--- src/rtl/booth_pkg.sv ---
// Shared definitions for the Booth datapath shift register: command
// encodings, controller state type and a command classifier.
package booth_pkg;

    localparam logic [2:0] OP_NOP   = 3'b000;
    localparam logic [2:0] OP_LOAD  = 3'b001;
    localparam logic [2:0] OP_CLEAR = 3'b010;
    localparam logic [2:0] OP_ASR   = 3'b011;
    localparam logic [2:0] OP_LSR   = 3'b100;
    localparam logic [2:0] OP_SHL   = 3'b101;
    localparam logic [2:0] OP_ROR   = 3'b110;
    localparam logic [2:0] OP_RSV   = 3'b111;

    typedef enum logic {
        IDLE  = 1'b0,
        SHIFT = 1'b1
    } state_t;

    // True for the four commands that move bits one position per clock.
    function automatic logic is_shift_op(input logic [2:0] op);
        logic res;
        case (op)
            OP_ASR, OP_LSR, OP_SHL, OP_ROR: res = 1'b1;
            default:                        res = 1'b0;
        endcase
        return res;
    endfunction

endpackage

--- src/rtl/booth_shift_step.sv ---
// Combinational single-position shift of a WIDTH-bit vector; reports the
// bit that leaves the vector so the caller can expose it as Q(-1).
module booth_shift_step
    import booth_pkg::*;
#(
    parameter int WIDTH = 16
) (
    input  logic [WIDTH-1:0] i_vec,
    input  logic [2:0]       i_op,
    input  logic             i_serial_in,
    output logic [WIDTH-1:0] o_vec,
    output logic             o_exit
);

    // One-bit move for the selected shift kind; non-shift codes pass through.
    always_comb begin
        o_vec  = i_vec;
        o_exit = 1'b0;
        case (i_op)
            OP_ASR: begin
                o_vec  = {i_vec[WIDTH-1], i_vec[WIDTH-1:1]};
                o_exit = i_vec[0];
            end
            OP_LSR: begin
                o_vec  = {i_serial_in, i_vec[WIDTH-1:1]};
                o_exit = i_vec[0];
            end
            OP_SHL: begin
                o_vec  = {i_vec[WIDTH-2:0], 1'b0};
                o_exit = i_vec[WIDTH-1];
            end
            OP_ROR: begin
                o_vec  = {i_vec[0], i_vec[WIDTH-1:1]};
                o_exit = i_vec[0];
            end
            default: begin
                o_vec  = i_vec;
                o_exit = 1'b0;
            end
        endcase
    end

endmodule

--- src/rtl/booth_shift_reg.sv ---
// Multi-mode operand register for the Booth A/Q path: single-cycle
// load/clear and one-bit-per-clock shifts under a valid/ready handshake.
module booth_shift_reg
    import booth_pkg::*;
#(
    parameter int WIDTH = 16,
    parameter int CNT_W = $clog2(WIDTH + 1)
) (
    input  logic             clk,
    input  logic             rst,
    input  logic             i_op_valid,
    output logic             o_op_ready,
    input  logic [2:0]       i_op_code,
    input  logic [WIDTH-1:0] i_data_in,
    input  logic [CNT_W-1:0] i_shift_amt,
    input  logic             i_serial_in,
    output logic [WIDTH-1:0] o_data_out,
    output logic             o_serial_out,
    output logic             o_busy,
    output logic             o_done
);

    localparam logic [CNT_W-1:0] LP_MAX_AMT = CNT_W'(WIDTH);
    localparam logic [CNT_W-1:0] LP_ONE     = CNT_W'(1);
    localparam logic [CNT_W-1:0] LP_ZERO    = CNT_W'(0);

    state_t           r_state, w_state_nxt;
    logic [CNT_W-1:0] r_cnt, w_cnt_nxt;
    logic [2:0]       r_op, w_op_nxt;
    logic [WIDTH-1:0] r_data, w_data_nxt;
    logic             r_sout, w_sout_nxt;
    logic             r_done, w_done_nxt;

    logic             w_accept;
    logic [CNT_W-1:0] w_amt_eff;
    logic [2:0]       w_step_op;
    logic [WIDTH-1:0] w_step_vec;
    logic             w_step_exit;

    assign w_accept  = i_op_valid && (r_state == IDLE);
    assign w_amt_eff = (i_shift_amt > LP_MAX_AMT) ? LP_MAX_AMT : i_shift_amt;
    // While shifting, the latched command drives the step; otherwise the new one.
    assign w_step_op = (r_state == SHIFT) ? r_op : i_op_code;

    booth_shift_step #(
        .WIDTH (WIDTH)
    ) u_step (
        .i_vec       (r_data),
        .i_op        (w_step_op),
        .i_serial_in (i_serial_in),
        .o_vec       (w_step_vec),
        .o_exit      (w_step_exit)
    );

    // Next-state, counter and datapath update for both controller states.
    always_comb begin
        w_state_nxt = r_state;
        w_cnt_nxt   = r_cnt;
        w_op_nxt    = r_op;
        w_data_nxt  = r_data;
        w_sout_nxt  = r_sout;
        w_done_nxt  = 1'b0;
        case (r_state)
            IDLE: begin
                if (w_accept) begin
                    w_done_nxt = 1'b1;
                    if (i_op_code == OP_LOAD) begin
                        w_data_nxt = i_data_in;
                        w_sout_nxt = 1'b0;
                    end else if (i_op_code == OP_CLEAR) begin
                        w_data_nxt = '0;
                        w_sout_nxt = 1'b0;
                    end else if (is_shift_op(i_op_code) && (w_amt_eff != LP_ZERO)) begin
                        // First bit moves on the acceptance edge itself.
                        w_data_nxt = w_step_vec;
                        w_sout_nxt = w_step_exit;
                        if (w_amt_eff != LP_ONE) begin
                            w_done_nxt  = 1'b0;
                            w_state_nxt = SHIFT;
                            w_cnt_nxt   = w_amt_eff - LP_ONE;
                            w_op_nxt    = i_op_code;
                        end else begin
                            w_state_nxt = IDLE;
                        end
                    end else begin
                        w_data_nxt = r_data;
                    end
                end else begin
                    w_state_nxt = IDLE;
                end
            end
            SHIFT: begin
                w_data_nxt = w_step_vec;
                w_sout_nxt = w_step_exit;
                if (r_cnt == LP_ONE) begin
                    w_state_nxt = IDLE;
                    w_cnt_nxt   = LP_ZERO;
                    w_done_nxt  = 1'b1;
                end else begin
                    w_cnt_nxt = r_cnt - LP_ONE;
                end
            end
            default: begin
                w_state_nxt = IDLE;
                w_cnt_nxt   = LP_ZERO;
            end
        endcase
    end

    // State and datapath registers; reset also aborts any shift in flight.
    always_ff @(posedge clk) begin
        if (rst) begin
            r_state <= IDLE;
            r_cnt   <= LP_ZERO;
            r_op    <= OP_NOP;
            r_data  <= '0;
            r_sout  <= 1'b0;
            r_done  <= 1'b0;
        end else begin
            r_state <= w_state_nxt;
            r_cnt   <= w_cnt_nxt;
            r_op    <= w_op_nxt;
            r_data  <= w_data_nxt;
            r_sout  <= w_sout_nxt;
            r_done  <= w_done_nxt;
        end
    end

    assign o_data_out   = r_data;
    assign o_serial_out = r_sout;
    assign o_busy       = (r_state == SHIFT);
    assign o_op_ready   = (r_state == IDLE);
    assign o_done       = r_done;

endmodule

--- config.mk ---
export PLATFORM = asap7
export DESIGN_NAME = booth_shift_reg
export DESIGN_NICKNAME = d
export VERILOG_FILES = /design/src/rtl/booth_pkg.sv /design/src/rtl/booth_shift_step.sv /design/src/rtl/booth_shift_reg.sv
export SDC_FILE = /design/constraint.sdc
export NUM_CORES = 1
export LEC_CHECK = 0
export ABC_AREA = 0
export BUFFER_PORTS_ARGS = -buffer_cell BUFx3_ASAP7_75t_R
export CORE_MARGIN = 1.2
export CORE_UTILIZATION = 63
export CORNER = WC
export DETAILED_ROUTE_END_ITERATION = 7
export PLACE_DENSITY = 0.88
export SKIP_LAST_GASP = 1
export SLEW_MARGIN = 20
export SYNTH_ARGS = -nofsm -noshare
export SYNTH_HDL_FRONTEND = slang
export SYNTH_HIERARCHICAL = 1
export SYNTH_MINIMUM_KEEP_SIZE = 0
export SYNTH_SLANG_ARGS = --single-unit
--- constraint.sdc ---
# times in ps, capacitances in fF
create_clock -name clk -period 1704 [get_ports clk]
set_input_delay 85.2 -clock clk [delete_from_list [all_inputs] [get_ports clk]]
set_output_delay 85.2 -clock clk [all_outputs]
set_load 1 [all_outputs]
--- asap7_excerpts/config.mk ---
# Some lines of asap7/config.mk
# A value set with ?= is a default, which the design's own settings replace.
export DONT_USE_CELLS          = *x1p*_ASAP7* *xp*_ASAP7*
export DONT_USE_CELLS          += SDF* ICG*
export PLACE_DENSITY ?= 0.60
export MIN_ROUTING_LAYER       ?= M2
export MIN_CLK_ROUTING_LAYER   ?= M4
export MAX_ROUTING_LAYER       ?= M7
--- asap7_excerpts/tech.lef ---
# Some lines of asap7/lef/asap7_tech_1x_201209.lef
LAYER M1
  TYPE ROUTING ;
  DIRECTION VERTICAL ;
  PITCH 0.036 ;
  WIDTH 0.018 ;
END M1
LAYER M2
  TYPE ROUTING ;
  DIRECTION HORIZONTAL ;
  WIDTH 0.018 ;
  PITCH 0.045 0.036 ;
END M2
LAYER M3
  TYPE ROUTING ;
  DIRECTION VERTICAL ;
  PITCH 0.036 ;
  WIDTH 0.018 ;
END M3
LAYER M4
  TYPE ROUTING ;
  DIRECTION HORIZONTAL ;
  PITCH 0.048 ;
  WIDTH 0.024 ;
END M4
LAYER M5
  TYPE ROUTING ;
  DIRECTION VERTICAL ;
  PITCH 0.048 ;
  WIDTH 0.024 ;
END M5
LAYER M6
  TYPE ROUTING ;
  DIRECTION HORIZONTAL ;
  PITCH 0.064 ;
  WIDTH 0.032 ;
END M6
LAYER M7
  TYPE ROUTING ;
  DIRECTION VERTICAL ;
  PITCH 0.064 ;
  WIDTH 0.032 ;
  TYPE ROUTING ;
  DIRECTION VERTICAL ;
END M7
# Some lines of asap7/lef/asap7sc7p5t_28_R_1x_220121a.lef
SITE asap7sc7p5t
  CLASS CORE ;
  SIZE 0.054 BY 0.270 ;
END asap7sc7p5t
--- asap7_excerpts/setRC.tcl ---
# Some lines of asap7/setRC.tcl
# Resistance in kohm and capacitance in fF, per um of wire. Final timing uses extracted values instead.
set_layer_rc -layer M2 -resistance 4.62311E-02 -capacitance 1.84542E-01
set_layer_rc -layer M3 -resistance 3.63251E-02 -capacitance 1.53955E-01
set_layer_rc -layer M4 -resistance 2.03083E-02 -capacitance 1.89434E-01
set_layer_rc -layer M5 -resistance 1.93005E-02 -capacitance 1.71593E-01
set_layer_rc -layer M6 -resistance 1.18619E-02 -capacitance 1.76146E-01
set_layer_rc -layer M7 -resistance 1.25311E-02 -capacitance 1.47030E-01
set_wire_rc -signal -resistance 3.23151E-02 -capacitance 1.73323E-01
set_wire_rc -clock -resistance 5.13971E-02 -capacitance 1.44549E-01
--- asap7_excerpts/cells.lib ---
/* Parts of the Liberty data used for synthesis and timing (excerpt, values as in the source). It
   holds, for a selection of cell families, the type with the most total area after synthesis of the
   first run. It also covers part of the worst setup path after synthesis of the first run. Delay
   tables are given for some arcs of that path. Where several tables fit an arc's edges, the slowest
   sets its delay; tables that set no delay on this path are left out. All files have the units and
   conditions of the first. Other cells, attributes and tables are omitted. */
/* asap7/lib/NLDM/asap7sc7p5t_AO_RVT_SS_nldm_211120.lib.gz */
library (asap7sc7p5t_AO_RVT_SS_nldm_211120) {
  delay_model : table_lookup;
  capacitive_load_unit (1,ff);
  leakage_power_unit : "1pW";
  time_unit : "1ps";
  voltage_unit : "1V";
  nom_temperature : 100;
  nom_voltage : 0.63;
  operating_conditions (PVT_0P63V_100C) {
    process : 1;
    temperature : 100;
    voltage : 0.63;
  }
  lu_table_template (delay_template_7x7_x1) {
    variable_1 : input_net_transition;
    variable_2 : total_output_net_capacitance;
  }
  cell (AO21x2_ASAP7_75t_R) {
    area : 0.10206;
    pin (Y) {
      direction : output;
      function : "(A1 * A2) + (B)";
      timing () {
        related_pin : "B";
        timing_sense : positive_unate;
        timing_type : combinational;
        when : "(!A1 * A2)";
        cell_fall (delay_template_7x7_x1) {
          index_1 ("5, 10, 20, 40, 80, 160, 320");
          index_2 ("1.44, 2.88, 5.76, 11.52, 23.04, 46.08, 92.16");
          values ( \
            "38.4399, 43.774, 52.4978, 67.6541, 96.1192, 152.075, 263.587", \
            "39.7375, 45.0613, 53.7826, 68.9471, 97.401, 153.363, 264.876", \
            "42.0918, 47.4237, 56.1538, 71.3187, 99.7846, 155.75, 267.265", \
            "47.041, 52.3515, 61.021, 76.1931, 104.68, 160.657, 272.171", \
            "55.139, 60.6641, 69.5806, 84.8818, 113.386, 169.338, 280.856", \
            "67.0131, 72.8792, 82.3172, 97.9079, 126.645, 182.825, 294.26", \
            "83.2722, 89.7099, 99.6543, 115.884, 145.045, 201.709, 312.868" \
          );
        }
      }
    }
    pin (A1) {
      direction : input;
      capacitance : 0.514953;
    }
    pin (A2) {
      direction : input;
      capacitance : 0.529686;
    }
    pin (B) {
      direction : input;
      capacitance : 0.530288;
    }
  }
  cell (AO221x1_ASAP7_75t_R) {
    area : 0.1458;
    leakage_power () {
      value : 1552.65;
    }
    pin (Y) {
      direction : output;
      function : "(A1 * A2) + (B1 * B2) + (C)";
    }
    pin (A1) {
      direction : input;
      capacitance : 0.437155;
    }
    pin (A2) {
      direction : input;
      capacitance : 0.404668;
    }
    pin (B1) {
      direction : input;
      capacitance : 0.483656;
    }
    pin (B2) {
      direction : input;
      capacitance : 0.451061;
    }
    pin (C) {
      direction : input;
      capacitance : 0.447895;
    }
  }
}
/* asap7/lib/NLDM/asap7sc7p5t_INVBUF_RVT_SS_nldm_220122.lib.gz */
library (asap7sc7p5t_INVBUF_RVT_SS_nldm_211120) {
  lu_table_template (delay_template_7x7_x1) {
    variable_1 : input_net_transition;
    variable_2 : total_output_net_capacitance;
  }
  cell (BUFx2_ASAP7_75t_R) {
    area : 0.0729;
    pin (Y) {
      direction : output;
      function : "A";
      timing () {
        related_pin : "A";
        timing_sense : positive_unate;
        timing_type : combinational;
        cell_fall (delay_template_7x7_x1) {
          index_1 ("5, 10, 20, 40, 80, 160, 320");
          index_2 ("1.44, 2.88, 5.76, 11.52, 23.04, 46.08, 92.16");
          values ( \
            "27.6902, 32.3373, 40.2369, 54.6986, 82.7959, 138.678, 250.223", \
            "29.3422, 33.9744, 41.8852, 56.3616, 84.4575, 140.361, 251.908", \
            "32.9584, 37.607, 45.5072, 60.0092, 88.1342, 144.035, 255.588", \
            "39.9892, 44.6455, 52.5143, 66.8659, 94.9252, 150.788, 262.339", \
            "51.0861, 56.051, 64.2226, 78.8034, 106.827, 162.144, 273.686", \
            "65.5947, 71.0918, 79.6918, 94.6481, 122.853, 178.479, 288.892", \
            "84.2326, 90.3932, 99.7744, 115.247, 143.56, 199.475, 310.949" \
          );
        }
      }
    }
    pin (A) {
      direction : input;
      capacitance : 0.5065;
    }
  }
  cell (INVx2_ASAP7_75t_R) {
    area : 0.05832;
    pin (Y) {
      direction : output;
      function : "!A";
      timing () {
        related_pin : "A";
        timing_sense : negative_unate;
        timing_type : combinational;
        cell_fall (delay_template_7x7_x1) {
          index_1 ("5, 10, 20, 40, 80, 160, 320");
          index_2 ("1.44, 2.88, 5.76, 11.52, 23.04, 46.08, 92.16");
          values ( \
            "7.64839, 11.1772, 18.1694, 32.1173, 59.9632, 115.725, 227.122", \
            "9.46342, 13.0007, 20.0403, 33.9318, 61.8148, 117.44, 228.859", \
            "12.669, 16.7959, 23.8112, 37.7325, 65.6073, 121.241, 232.515", \
            "17.0873, 22.8326, 31.5101, 45.5291, 73.4547, 129.268, 240.304", \
            "23.0666, 31.2309, 43.3065, 60.842, 88.9141, 143.928, 254.577", \
            "31.041, 42.288, 59.2652, 84.1483, 119.386, 175.811, 286.956", \
            "41.5641, 57.5085, 81.2322, 115.708, 165.692, 236.708, 349.171" \
          );
        }
      }
    }
    pin (A) {
      direction : input;
      capacitance : 1.10936;
    }
  }
}
/* asap7/lib/NLDM/asap7sc7p5t_SEQ_RVT_SS_nldm_220123.lib */
library (asap7sc7p5t_SEQ_RVT_SS_nldm_220123) {
  cell (DFFHQNx1_ASAP7_75t_R) {
    area : 0.2916;
    leakage_power () {
      value : 3148.24;
    }
    pin (QN) {
      direction : output;
      function : "IQN";
    }
    pin (CLK) {
      direction : input;
      capacitance : 0.446638;
    }
    pin (D) {
      direction : input;
      capacitance : 0.524726;
    }
    ff (IQN,IQNN) {
      clocked_on : "CLK";
      next_state : "!D";
    }
  }
}
/* asap7/lib/NLDM/asap7sc7p5t_SIMPLE_RVT_SS_nldm_211120.lib.gz */
library (asap7sc7p5t_SIMPLE_RVT_SS_nldm_211120) {
  cell (AND3x1_ASAP7_75t_R) {
    area : 0.08748;
    leakage_power () {
      value : 1507.8;
    }
    pin (Y) {
      direction : output;
      function : "(A * B * C)";
    }
    pin (A) {
      direction : input;
      capacitance : 0.548668;
    }
    pin (B) {
      direction : input;
      capacitance : 0.511133;
    }
    pin (C) {
      direction : input;
      capacitance : 0.510343;
    }
  }
}
# Yosys cells after proc, flatten, opt, wreduce, memory -nomap -nowiden
# Cells that the tools add are included.
[totals]
inputBits = 28
reg_bits = 27
output_inout_bits = 20
word_cells = 78
[classes]
reduce_logical = 8
bitwise = 3
eq_ne = 18
order_cmp = 1
n_addsub = 2
mux = 40
[ops]
columns = ["op", "count"]
rows = [
  ["$mux 16", 4],
  ["$pmux 16 s4", 1],
  ["$mux 5", 7],
  ["$pmux 16 s2", 1],
  ["$mux 1", 21],
  ["$eq 3x3->1 const B", 6],
  ["$pmux 5 s2", 1],
  ["$sub 5x1->5 const B", 2],
  ["$eq 3x2->1 const B", 3],
  ["$pmux 1 s2", 4],
  ["$ne 2x1->1 const B", 3],
  ["$reduce_and 6->1", 1],
  ["$eq 5x1->1 const B", 1],
  ["$gt 5x5->1 const B", 1],
  ["$ne 5x1->1 const B", 1],
  ["$reduce_and 5->1", 1],
  ["$reduce_bool 5->1", 1],
  ["$ne 2x2->1 const B", 2],
  ["$ne 4x1->1 const B", 1],
  ["$reduce_or 4->1", 1],
  ["$eq 3x1->1 const B", 1],
  ["$mux 3", 1],
  ["$not 1->1", 3],
  ["$reduce_or 3->1", 1],
  ["2 further kinds", 3],
]

# Longest topological paths before layout
# Gate-level depths: netlist of the first run.
[depth]
word_depth = 13
depth_mapped = 14

# Hierarchy
# The synthesis of the first run kept the hierarchy.
[by_module_without_submodules]
columns = ["mod", "cells_each", "seq_area_each_um2", "n_inst", "area_per_inst_um2"]
rows = [
  ["booth_shift_reg", 245, 7.873, 1, 31.726],
  ["booth_shift_step", 69, 0.000, 1, 7.348],
]

# Worst setup path before layout of the first run
# Ideal clock, no wire load.
[synth_path]
path_type = "reg-to-reg"
startpoint = "register r_state, in the netlist o_busy"
endpoint = "register r_data[10], in the netlist o_data_out[10]"
required_time_ps = 1695.5
path_stages_with_launch = 15
arrival_time_ps = 622.3
period_less_slack_ps = 630.8
path_buffers = 4
setup_slack_ps = 1073.2
setup_time_ps = 8.5
cell_sequence = "DFFHQNx1 -> INVx3 -> BUFx4f -> BUFx2 -> NAND2x1 -> OA21x2 -> INVx2 -> AND2x2 -> BUFx3 -> AO221x1 -> AO21x2 -> AND3x1 -> AO221x1 -> OA211x2 -> BUFx2"
[synth_between]
elab_chain_len = 8
[synth_rtl]
columns = ["item", "line", "text"]
rows = [
  ["start: declaration", "booth_shift_reg.sv:27", "state_t r_state, w_state_nxt;"],
  ["start signal: assignment", "booth_shift_reg.sv:120", "r_state <= w_state_nxt;"],
  ["$mux 3 (*)", "booth_shift_reg.sv:43", "assign w_step_op = (r_state == SHIFT) ? r_op : i_op_code;"],
  ["named net w_step_op[0]", "booth_shift_reg.sv:36", "logic [2:0] w_step_op;"],
  ["$eq 3x3->1 or $eq 3x2->1 (tied branches)", "booth_shift_step.sv:19", "case (i_op)"],
  ["$pmux 16 s4 (*)", "booth_shift_step.sv:19", ""],
  ["named net w_step_vec[10]", "booth_shift_reg.sv:37", "logic [WIDTH-1:0] w_step_vec;"],
  ["$mux 16", "booth_shift_reg.sv:73", "end else if (is_shift_op(i_op_code) && (w_amt_eff != LP_ZERO)) begin"],
  ["$mux 16", "booth_shift_reg.sv:70", "end else if (i_op_code == OP_CLEAR) begin"],
  ["$mux 16", "booth_shift_reg.sv:67", "if (i_op_code == OP_LOAD) begin"],
  ["$mux 16", "booth_shift_reg.sv:65", "if (w_accept) begin"],
  ["$pmux 16 s2 (*)", "booth_shift_reg.sv:63", "case (r_state)"],
  ["end signal: assignment", "booth_shift_reg.sv:123", "r_data <= w_data_nxt;"],
  ["end: declaration", "booth_shift_reg.sv:30", "logic [WIDTH-1:0] r_data, w_data_nxt;"],
]
# Mark *: on every way through the listed nets, which the timed path passes. The rest lies on a longest branch. The select of a mux whose other input is x is not followed.
# A chain may end at the register's enable or synchronous reset.

# Worst setup path after layout of the first run
[layout_path]
startpoint = "register r_state, in the netlist o_busy"
endpoint = "register r_data[12], in the netlist o_data_out[12]"
# The elaborated chain is that of the path after synthesis.

# The excerpt's cells in the synthesized netlist of the first run
[synth_cells_by_type]
columns = ["cell_type", "count", "area_um2"]
rows = [
  ["DFFHQNx1", 27, 7.873],
  ["AO221x1", 32, 4.666],
  ["AND3x1", 34, 2.974],
  ["BUFx2", 24, 1.750],
  ["AO21x2", 9, 0.919],
  ["INVx2", 10, 0.583],
  ["other types (29)", 178, 20.310],
  ["total", 314, 39.074],
]

# Cell delays on the worst setup path before layout of the first run
# Ideal clock, no wire load.
[synth_launch]
path_type = "reg-to-reg"
launch_clk_at_ps = 0.0
[synth_arcs]
columns = ["cell_type", "arc", "edges", "input_slew_ps", "load_cap_fF", "arc_delay_ps", "t_out_ps"]
rows = [
  ["DFFHQNx1", "CLK to QN", "rise to rise", 0.0, 4.66, 100.3, 100.3],
  ["INVx3", "A to Y", "rise to fall", 82.5, 5.59, 35.8, 136.1],
  ["BUFx4f", "A to Y", "fall to fall", 38.1, 6.43, 43.2, 179.4],
  ["BUFx2", "A to Y", "fall to fall", 23.6, 6.89, 49.6, 229.0],
  ["NAND2x1", "A to Y", "fall to rise", 40.9, 0.53, 25.8, 254.8],
  ["OA21x2", "B to Y", "rise to rise", 25.5, 3.06, 43.0, 297.8],
  ["INVx2", "A to Y", "rise to fall", 30.9, 1.40, 15.0, 312.8],
  ["AND2x2", "A to Y", "fall to fall", 14.7, 3.02, 38.1, 350.9],
  ["BUFx3", "A to Y", "fall to fall", 23.0, 4.83, 38.4, 389.3],
  ["AO221x1", "A2 to Y", "fall to fall", 23.6, 0.53, 47.3, 436.6],
  ["AO21x2", "B to Y", "fall to fall", 17.4, 0.94, 39.6, 476.2],
  ["AND3x1", "C to Y", "fall to fall", 15.7, 0.45, 24.5, 500.7],
  ["AO221x1", "C to Y", "fall to fall", 10.5, 0.48, 44.0, 544.7],
  ["OA211x2", "A2 to Y", "fall to fall", 16.9, 0.51, 47.7, 592.4],
  ["BUFx2", "A to Y", "fall to fall", 19.7, 0.52, 29.9, 622.3],
]
[synth_capture]
arrival_time_ps = 622.3
required_time_ps = 1695.5
setup_slack_ps = 1073.2

==> run summary, run 1 <==
The final layout contains 349 nets. The analysis attributes to cell leakage a power of 476.0 nW. Counting every instance in the synthesized netlist gives 314.

The die covers 105.6 um^2. The H-tree depth came out at 1. The hold buffer count at cts was 0; the number of iterations in the first detailed-routing pass was 4. After detailed routing, the number of vias per cell comes to 7.753. The wire-length estimate of the detail-placed layout is 510.5 um. 0 antenna diodes ended up in the layout.

The proportion of layout cells with a drive suffix above 1 is 46.88%, and the ratio of final minimum period to clock period is 40.59%. Entering global routing, the biggest net connects 41 pins. The number of max-slew violations in the final report was 0; the clock edge transition at the registers on the reported setup and hold paths was 74 ps. The average wire per cell in the routed design is 1.952 um. Type of the most critical hold path: input port to flip-flop. Counting the fill cells in the layout gives 307. The tools report the core box area as 59.19 um^2. In this run the power density over the cells is 1294 nW/um^2. The via count of the first global-routing pass is 2681.

The run gives 33 as the Yosys warning count. TritonCTS built the clock tree. The relative area change from synthesis to final layout works out to 3.135%. The worst hold path begins at rst. After the first detailed-routing iteration, the DRC count stood at 130.

After synthesis, the cell types taking the most area are DFFHQNx1_ASAP7_75t_R 20%, AO221x1_ASAP7_75t_R 12%, AO211x2_ASAP7_75t_R 9.6%. The effective utilization at floorplan was 66.01%; the number of instances resized during post-cts repair was 0. After detailed routing, the number of remaining DRC violations is 0.

Detailed routing inserted a total of 2915 vias. The count of cells in the finished layout, fillers not included, comes to 376. The congestion estimate from routability-driven global placement came to 0.5571.

Row generation in the floorplan step produced 28 rows. In this run the critical register-to-register path is launched from o_busy. The tools report the endpoint required time on the critical path as 1762 ps. The tools report the critical path endpoint category as a flip-flop. After synthesis, the netlist uses 35 different library cells. After synthesis, the mean cell area works out to 0.1244 um^2.

The tools report the clock latency reported for the late side of the worst-skew pair as 78 ps. The clock period could shrink to 691.6 ps. The worst setup path is launched from a flip-flop. In this run the worst path has a maximum fanout of 34. Hold timing on the final database bottoms out at a slack of 20.36 ps. Predominant post-synthesis flop cell: DFFHQNx1_ASAP7_75t_R. Counting every sink on the clock net gives 27. In the layout the commonest cells are 47 x BUFx3_ASAP7_75t_R, 34 x AND3x1_ASAP7_75t_R, 32 x AO221x1_ASAP7_75t_R.

The count of nets left with antenna violations once routing finished came out at 0. IR analysis of the VDD net gives a maximum drop of 0.0005052 V. The total congestion overflow came out at 0.

The tools report the clock root buffer as BUFx2_ASAP7_75t_R. The logs give 749 ps for the arrival time at the worst endpoint and 734 um for the overall routed net length. Max-cap violations in this run came to 0.

Summed over all failing endpoints, the final setup total negative slack is 0 ps. On the final layout, the worst clock skew is 7.289 ps. The logs give 8.257% for the global-route usage over all layers and 0 for the total setup buffers inserted after CTS.

The synthesized netlist net count was 342; the setup slack after layout was 1012 ps. The area share of the largest cell type after synthesis works out to 20.15%. In this run the tightest slew margin relative to its limit is 42.30%. The setup path with the least slack is of type flip-flop to flip-flop. The completed layout was analyzed and its total power is 0.00005216 W.

Setup repair after global routing left no endpoint under its margin. The run gives 0 as the number of hold-slack violations in the final timing report. The actual transition at the worst max-transition pin was 184.6 ps. The tools report the worst setup path startpoint as o_busy. The flow ran to the end, and the final reports show no timing, DRC or antenna violations. The longest clock path from root to sink contains 2 buffers. The TritonCTS buffer count was 3; the cell area after synthesis was 39.07 um^2.

Port buffer count: 47. Timing would allow up to 1446 MHz. The run gives 1012 ps as the internal reg-to-reg setup slack. In this run the horizontal extent of the chip is 10.28 um. The instance count after placement with tap cells included came out at 372. After synthesis the netlist holds a flip-flop and latch count of 27. 48 I/O pins were placed. The most common cell after layout, fill and taps aside was BUFx3_ASAP7_75t_R.

For the global-route wire length before repair, the log shows 1198 um. The proportion of synthesized chip area in sequential cells was 20.15%. The height of the die is 10.28 um, and the setup violation total in the final timing report is 0. Summed over all instances, the cell type with the most area after synthesis is DFFHQNx1_ASAP7_75t_R. At the placement stage, the worst setup path has a slack of 1028 ps. After synthesis, the share of flip-flops with an asynchronous set or reset is 0%.
[critical path, cell delays in order, from the launching register on]
cell,delay [ps]
DFFHQNx1_ASAP7_75t_R,170
INVx3_ASAP7_75t_R,114
NAND2x1_ASAP7_75t_R,45
OA21x2_ASAP7_75t_R,49
AND2x4_ASAP7_75t_R,51
XNOR2x1_ASAP7_75t_R,70
AO21x2_ASAP7_75t_R,61
AND3x1_ASAP7_75t_R,37
AO221x1_ASAP7_75t_R,30
OA211x2_ASAP7_75t_R,39
[routing by layer]
layer | part of all wire (%) | global-route usage [%] | vias up | routed length [um]
M1 | - | - | 1149 | -
M2 | 37 | 18.63 | 1472 | 268
M3 | 47 | 16.02 | 261 | 346
M4 | 12 | 2.418 | 33 | 91
M5 | 3.8 | 2.930 | 0 | 28
M6 | 0 | 0 | 0 | 0
M7 | 0 | 0 | - | 0
[kinds of logic after synthesis]
group / share of synthesized area, %
AO/OA/AOI/OAI: 39.85
AND/OR/NAND/NOR: 19.93
buffers and inverters: 17.16
flip-flops: 20.15
XOR/XNOR: 2.910
[path summary, 6_finish.rpt]
| check | endpoint | depth (start not counted) |
|---|---|---|
| min reg2reg | r_cnt[2] | 1 |
| min | o_busy | 2 |
| max | o_data_out[12] | 9 |
| max reg2reg | o_data_out[12] | 9 |
[power breakdown]
part / switching [W] / internal [W] / leakage (nW)
clock: 0.00000456 / 0.00000337 / 7.07
combinational: 0.0000118 / 0.0000134 / 394
sequential: 0.00000121 / 0.0000174 / 74.5
[per-stage QoR]
step	instance area, um^2	utilization (%)
after global placement	39.88	67.36
after detailed placement	39.88	67.36
final	40.30	68.08
after floorplan	39.07	-
after CTS	40.30	68.08
after global routing	40.30	68.08
[registers in the layout, indices dropped and copies added (netlist names)]
| register | flops |
|---|---|
| r_cnt | 5 |
| o_done | 1 |
| o_serial_out | 1 |
| o_data_out | 16 |
| r_op | 3 |
| o_busy | 1 |
[area by class of cell]
type | count | area [um^2] | share of cell area (%)
multi-input cells | 207 | 24.49 | 60.78
flip-flops and latches | 27 | 7.873 | 19.54
repair buffers | 48 | 4.184 | 10.38
inverters | 34 | 1.691 | 4.197
well taps | 56 | 1.633 | 4.052
clock buffers | 4 | 0.4228 | 1.049
[cell usage after synthesis, drive strengths merged (4+ instances only)]
| library cell | number |
|---|---|
| AND2 | 23 |
| AND3 | 35 |
| AO21 | 28 |
| AO211 | 16 |
| AO221 | 32 |
| AOI21 | 5 |
| BUF | 46 |
| DFFHQN | 27 |
| INV | 34 |
| NAND2 | 8 |
| OA21 | 5 |
| OA211 | 23 |
| OAI21 | 4 |
| OR3 | 4 |
| OR4 | 4 |
| XOR2 | 4 |
No activity file was read; power rests on OpenSTA's default activity.
==> inputs of run 2 (changes only) <==
--- a/config.mk
+++ b/config.mk
@@ -8,10 +8,10 @@
 export ABC_AREA = 0
 export BUFFER_PORTS_ARGS = -buffer_cell BUFx3_ASAP7_75t_R
 export CORE_MARGIN = 1.2
-export CORE_UTILIZATION = 63
+export CORE_UTILIZATION = 58
 export CORNER = WC
 export DETAILED_ROUTE_END_ITERATION = 7
-export PLACE_DENSITY = 0.88
+export PLACE_DENSITY = 0.83
 export SKIP_LAST_GASP = 1
 export SLEW_MARGIN = 20
 export SYNTH_ARGS = -nofsm -noshare
==> constraint.sdc (replaced) <==
# times in ps, capacitances in fF
create_clock -name clk -period 680 [get_ports clk]
set_input_delay 34 -clock clk [delete_from_list [all_inputs] [get_ports clk]]
set_output_delay 34 -clock clk [all_outputs]
set_load 1 [all_outputs]
==> run 2 against run 1 <==
Effect of this change: via count grew 2.5%; final cell count increased by 2.1%; core utilization fell by 4.4 points; combinational power grew to 2.5 times the previous value; first-iteration DRC count fell by 3.8%; largest power group unchanged; critical endpoint is now o_data_out[10]; final area rose by 0.90%.
==> run summary, run 2 (synthesis gave the netlist of run 1 again) <==
Cell internal power was estimated by the tool at 0.00008212 W. Leaving out fill and tap cells, the most frequent cell in the layout is BUFx3_ASAP7_75t_R. The first TritonRoute pass finished after 4 iterations. Global routing finished with a remaining overflow of 0. The setup path with the least slack is of type flip-flop to flip-flop.

From synthesis to final layout, the design area changed by 4.068%. The number of fill cells in the layout is 359. Type of the most critical hold path: input port to flip-flop. Setup violations remaining at the end of the flow were counted as 0. The actual transition at the worst max-transition pin is 216.6 ps, and the post-detailed-route via-to-cell ratio is 7.779. During placement, the flow inserted port buffers numbering 47. The pin count of the biggest net entering global routing is 41, and the width of the die is 10.61 um. In the layout the commonest cells are 47 x BUFx3_ASAP7_75t_R, 34 x AND3x1_ASAP7_75t_R, 32 x AO221x1_ASAP7_75t_R. The combined buffer and inverter count along the critical path came out at 1. Clock root buffer: BUFx2_ASAP7_75t_R. The worst supply voltage drop on vdd was 0.0009452 V; the effective utilization at floorplan was 61.20%. The die covers 112.5 um^2.

The run gives 0 as the remaining number of nets flagged by the antenna check after routing. The run gives 348 um as the M3 wire length. The clock reaches the later pin of the worst-skew pair after 79 ps. The total leakage power was 479.2 nW. The global-route wire length before repair is 1196 um.

Family with the most delay on the worst path: compound AO/OA/AOI/OAI gates. The via count of the first global-routing pass is 2697, and the minimum clock period after layout is 579.3 ps. Based on the critical path, the design can be clocked at up to 1726 MHz. The critical path goes through BUFx2, NAND2x1, OA21x2, AND2x4, XNOR2x1, AO21x2, AND3x1, AO221x1, OA211x2.

Prior to clock tree synthesis, the placed netlist has a worst setup slack of 112.5 ps. The number of design-rule violations left by the first detailed-router iteration is 125, and the arrival time at the worst endpoint is 639 ps. The total number of placement rows was 29; the setup TNS after final layout was 0 ps. The register with the most flip-flops in the layout has 16 of them. The logs give 263 um for the routed length on M2 and 48 for the count of boundary I/O pins. STA puts the critical path data required time at 739 ps. Once layout is done, the placed cells without fillers occupy 40.66 um^2. On the worst path, the slowest cell contributes a delay of 136 ps.

The average wire per cell in the routed design works out to 1.930 um. The proportion of layout cells with a drive suffix above 1 was 47.85%. Of all nets on the critical path, the largest fanout is 17. Post-route worst hold slack: 15.00 ps. Per report_power, the combinational group accounts for 50.8% of the total. Number of instances resized during post-cts repair: 0. The clock sink total was 27; the power dissipated by switching net loads was 0.00004422 W. After layout, the worst setup slack is 100.7 ps. In this run the vertical extent of the chip is 10.61 um. Critical path endpoint category: a flip-flop. Once layout is complete, the utilization of the core stands at 63.69%. In this run the tightest slew margin relative to its limit is 32.31%.

For the clock skew, the log shows 8.455 ps. The global-route usage over all layers was 7.966%. The worst setup path is launched from a flip-flop. Once placement finished, the instance area stood at 40.08 um^2. Clock tree synthesis inserted a total of 3 buffers. For this design the ratio of total power to cell area is 3119 nW/um^2. Counting along the longest clock path gives a buffer depth of 2. The H-tree depth is 1, and the sequential fraction of design power is 36.5%. The overall routed net length was 741 um; the total setup buffers inserted after CTS was 0. Net switching is 34.87% of the power. The number of hold-slack violations in the final timing report was 0.

The number of antenna diodes was 0. In this run, the clock network consumes 12.7% of the power. The last weighted congestion value of the routability-driven placer was 0.5237.

Core box area: 63.85 um^2. Setup repair after global routing left no endpoint under its margin. The tools report the number of max-slew violations in the final report as 0. The tools report the total number of nets in the final design as 355. TritonCTS built the clock tree. In the routed design, unresolved DRC markers number 0. The flow ran to the end, and the final reports show no timing, DRC or antenna violations. In the finished design, the share of the clock period the worst path needs comes to 85.19%. Critical path's slowest cell: DFFHQNx1_ASAP7_75t_R. Clock-pin slew was measured on the worst setup and hold paths at 71 ps. The tool flagged a number of max-cap violations equal to 0.

The routed design uses 100 um of M4 wire. The tools report the count of vias placed by the detailed router as 2987. The estimated wirelength of the detail-placed design is 509.8 um.
==> run 2: tightest hold or removal path: stages <==
cell                  delay (ps)
BUFx2_ASAP7_75t_R             19
BUFx3_ASAP7_75t_R             31
AO21x1_ASAP7_75t_R            27
AOI211x1_ASAP7_75t_R          14
==> run 2: final timing paths <==
check                   end      from  cells past startpoint  slack (ps)
min                r_cnt[3]       rst                      4          15
max reg2reg  o_data_out[10]    o_busy                      9         101
min reg2reg        r_cnt[2]  r_cnt[2]                      1          94
max          o_data_out[10]    o_busy                      9         101
==> run 2: power groups by stage <==
stage	Clock, W	Sequential (W)	Combinational (W)
CTS	0.0000160	0.0000463	0.0000642
global route	0.0000169	0.0000466	0.0000675
detailed placement	0	0.0000478	0.0000637
finish	0.0000161	0.0000463	0.0000644
floorplan	0	0.0000475	0.0000614
global placement	0	0.0000477	0.0000632
==> run 2: final cells by class <==
cell class,count,area (um^2),area share [%]
Inverter,34,1.691,4.159
Sequential cell,27,7.873,19.36
Timing Repair Buffer,54,4.622,11.37
Tap cell,58,1.691,4.159
Clock buffer,4,0.2916,0.7171
Multi-Input combinational cell,207,24.49,60.24
==> run 2: routing by layer <==
layer  GRT usage, %  part of all wire, %
M2            18.69                   35
M4            1.949                   13
M3            15.22                   47
M5            2.881                  3.9
M6                0                    0
M7                0                    0
==> run 2: per-stage QoR <==
step | power (W) | cells
floorplan | 0.0001088 | 314
global placement | 0.0001109 | 376
detailed placement | 0.0001115 | 376
CTS | 0.0001265 | 384
global route | 0.0001311 | 384
finish | 0.0001268 | 384
==> run 2: timing repair <==
item                                    CTS  global route
hold buffers                              4             0
endpoints found under the setup margin    0             0
endpoints found under the hold margin     7             0
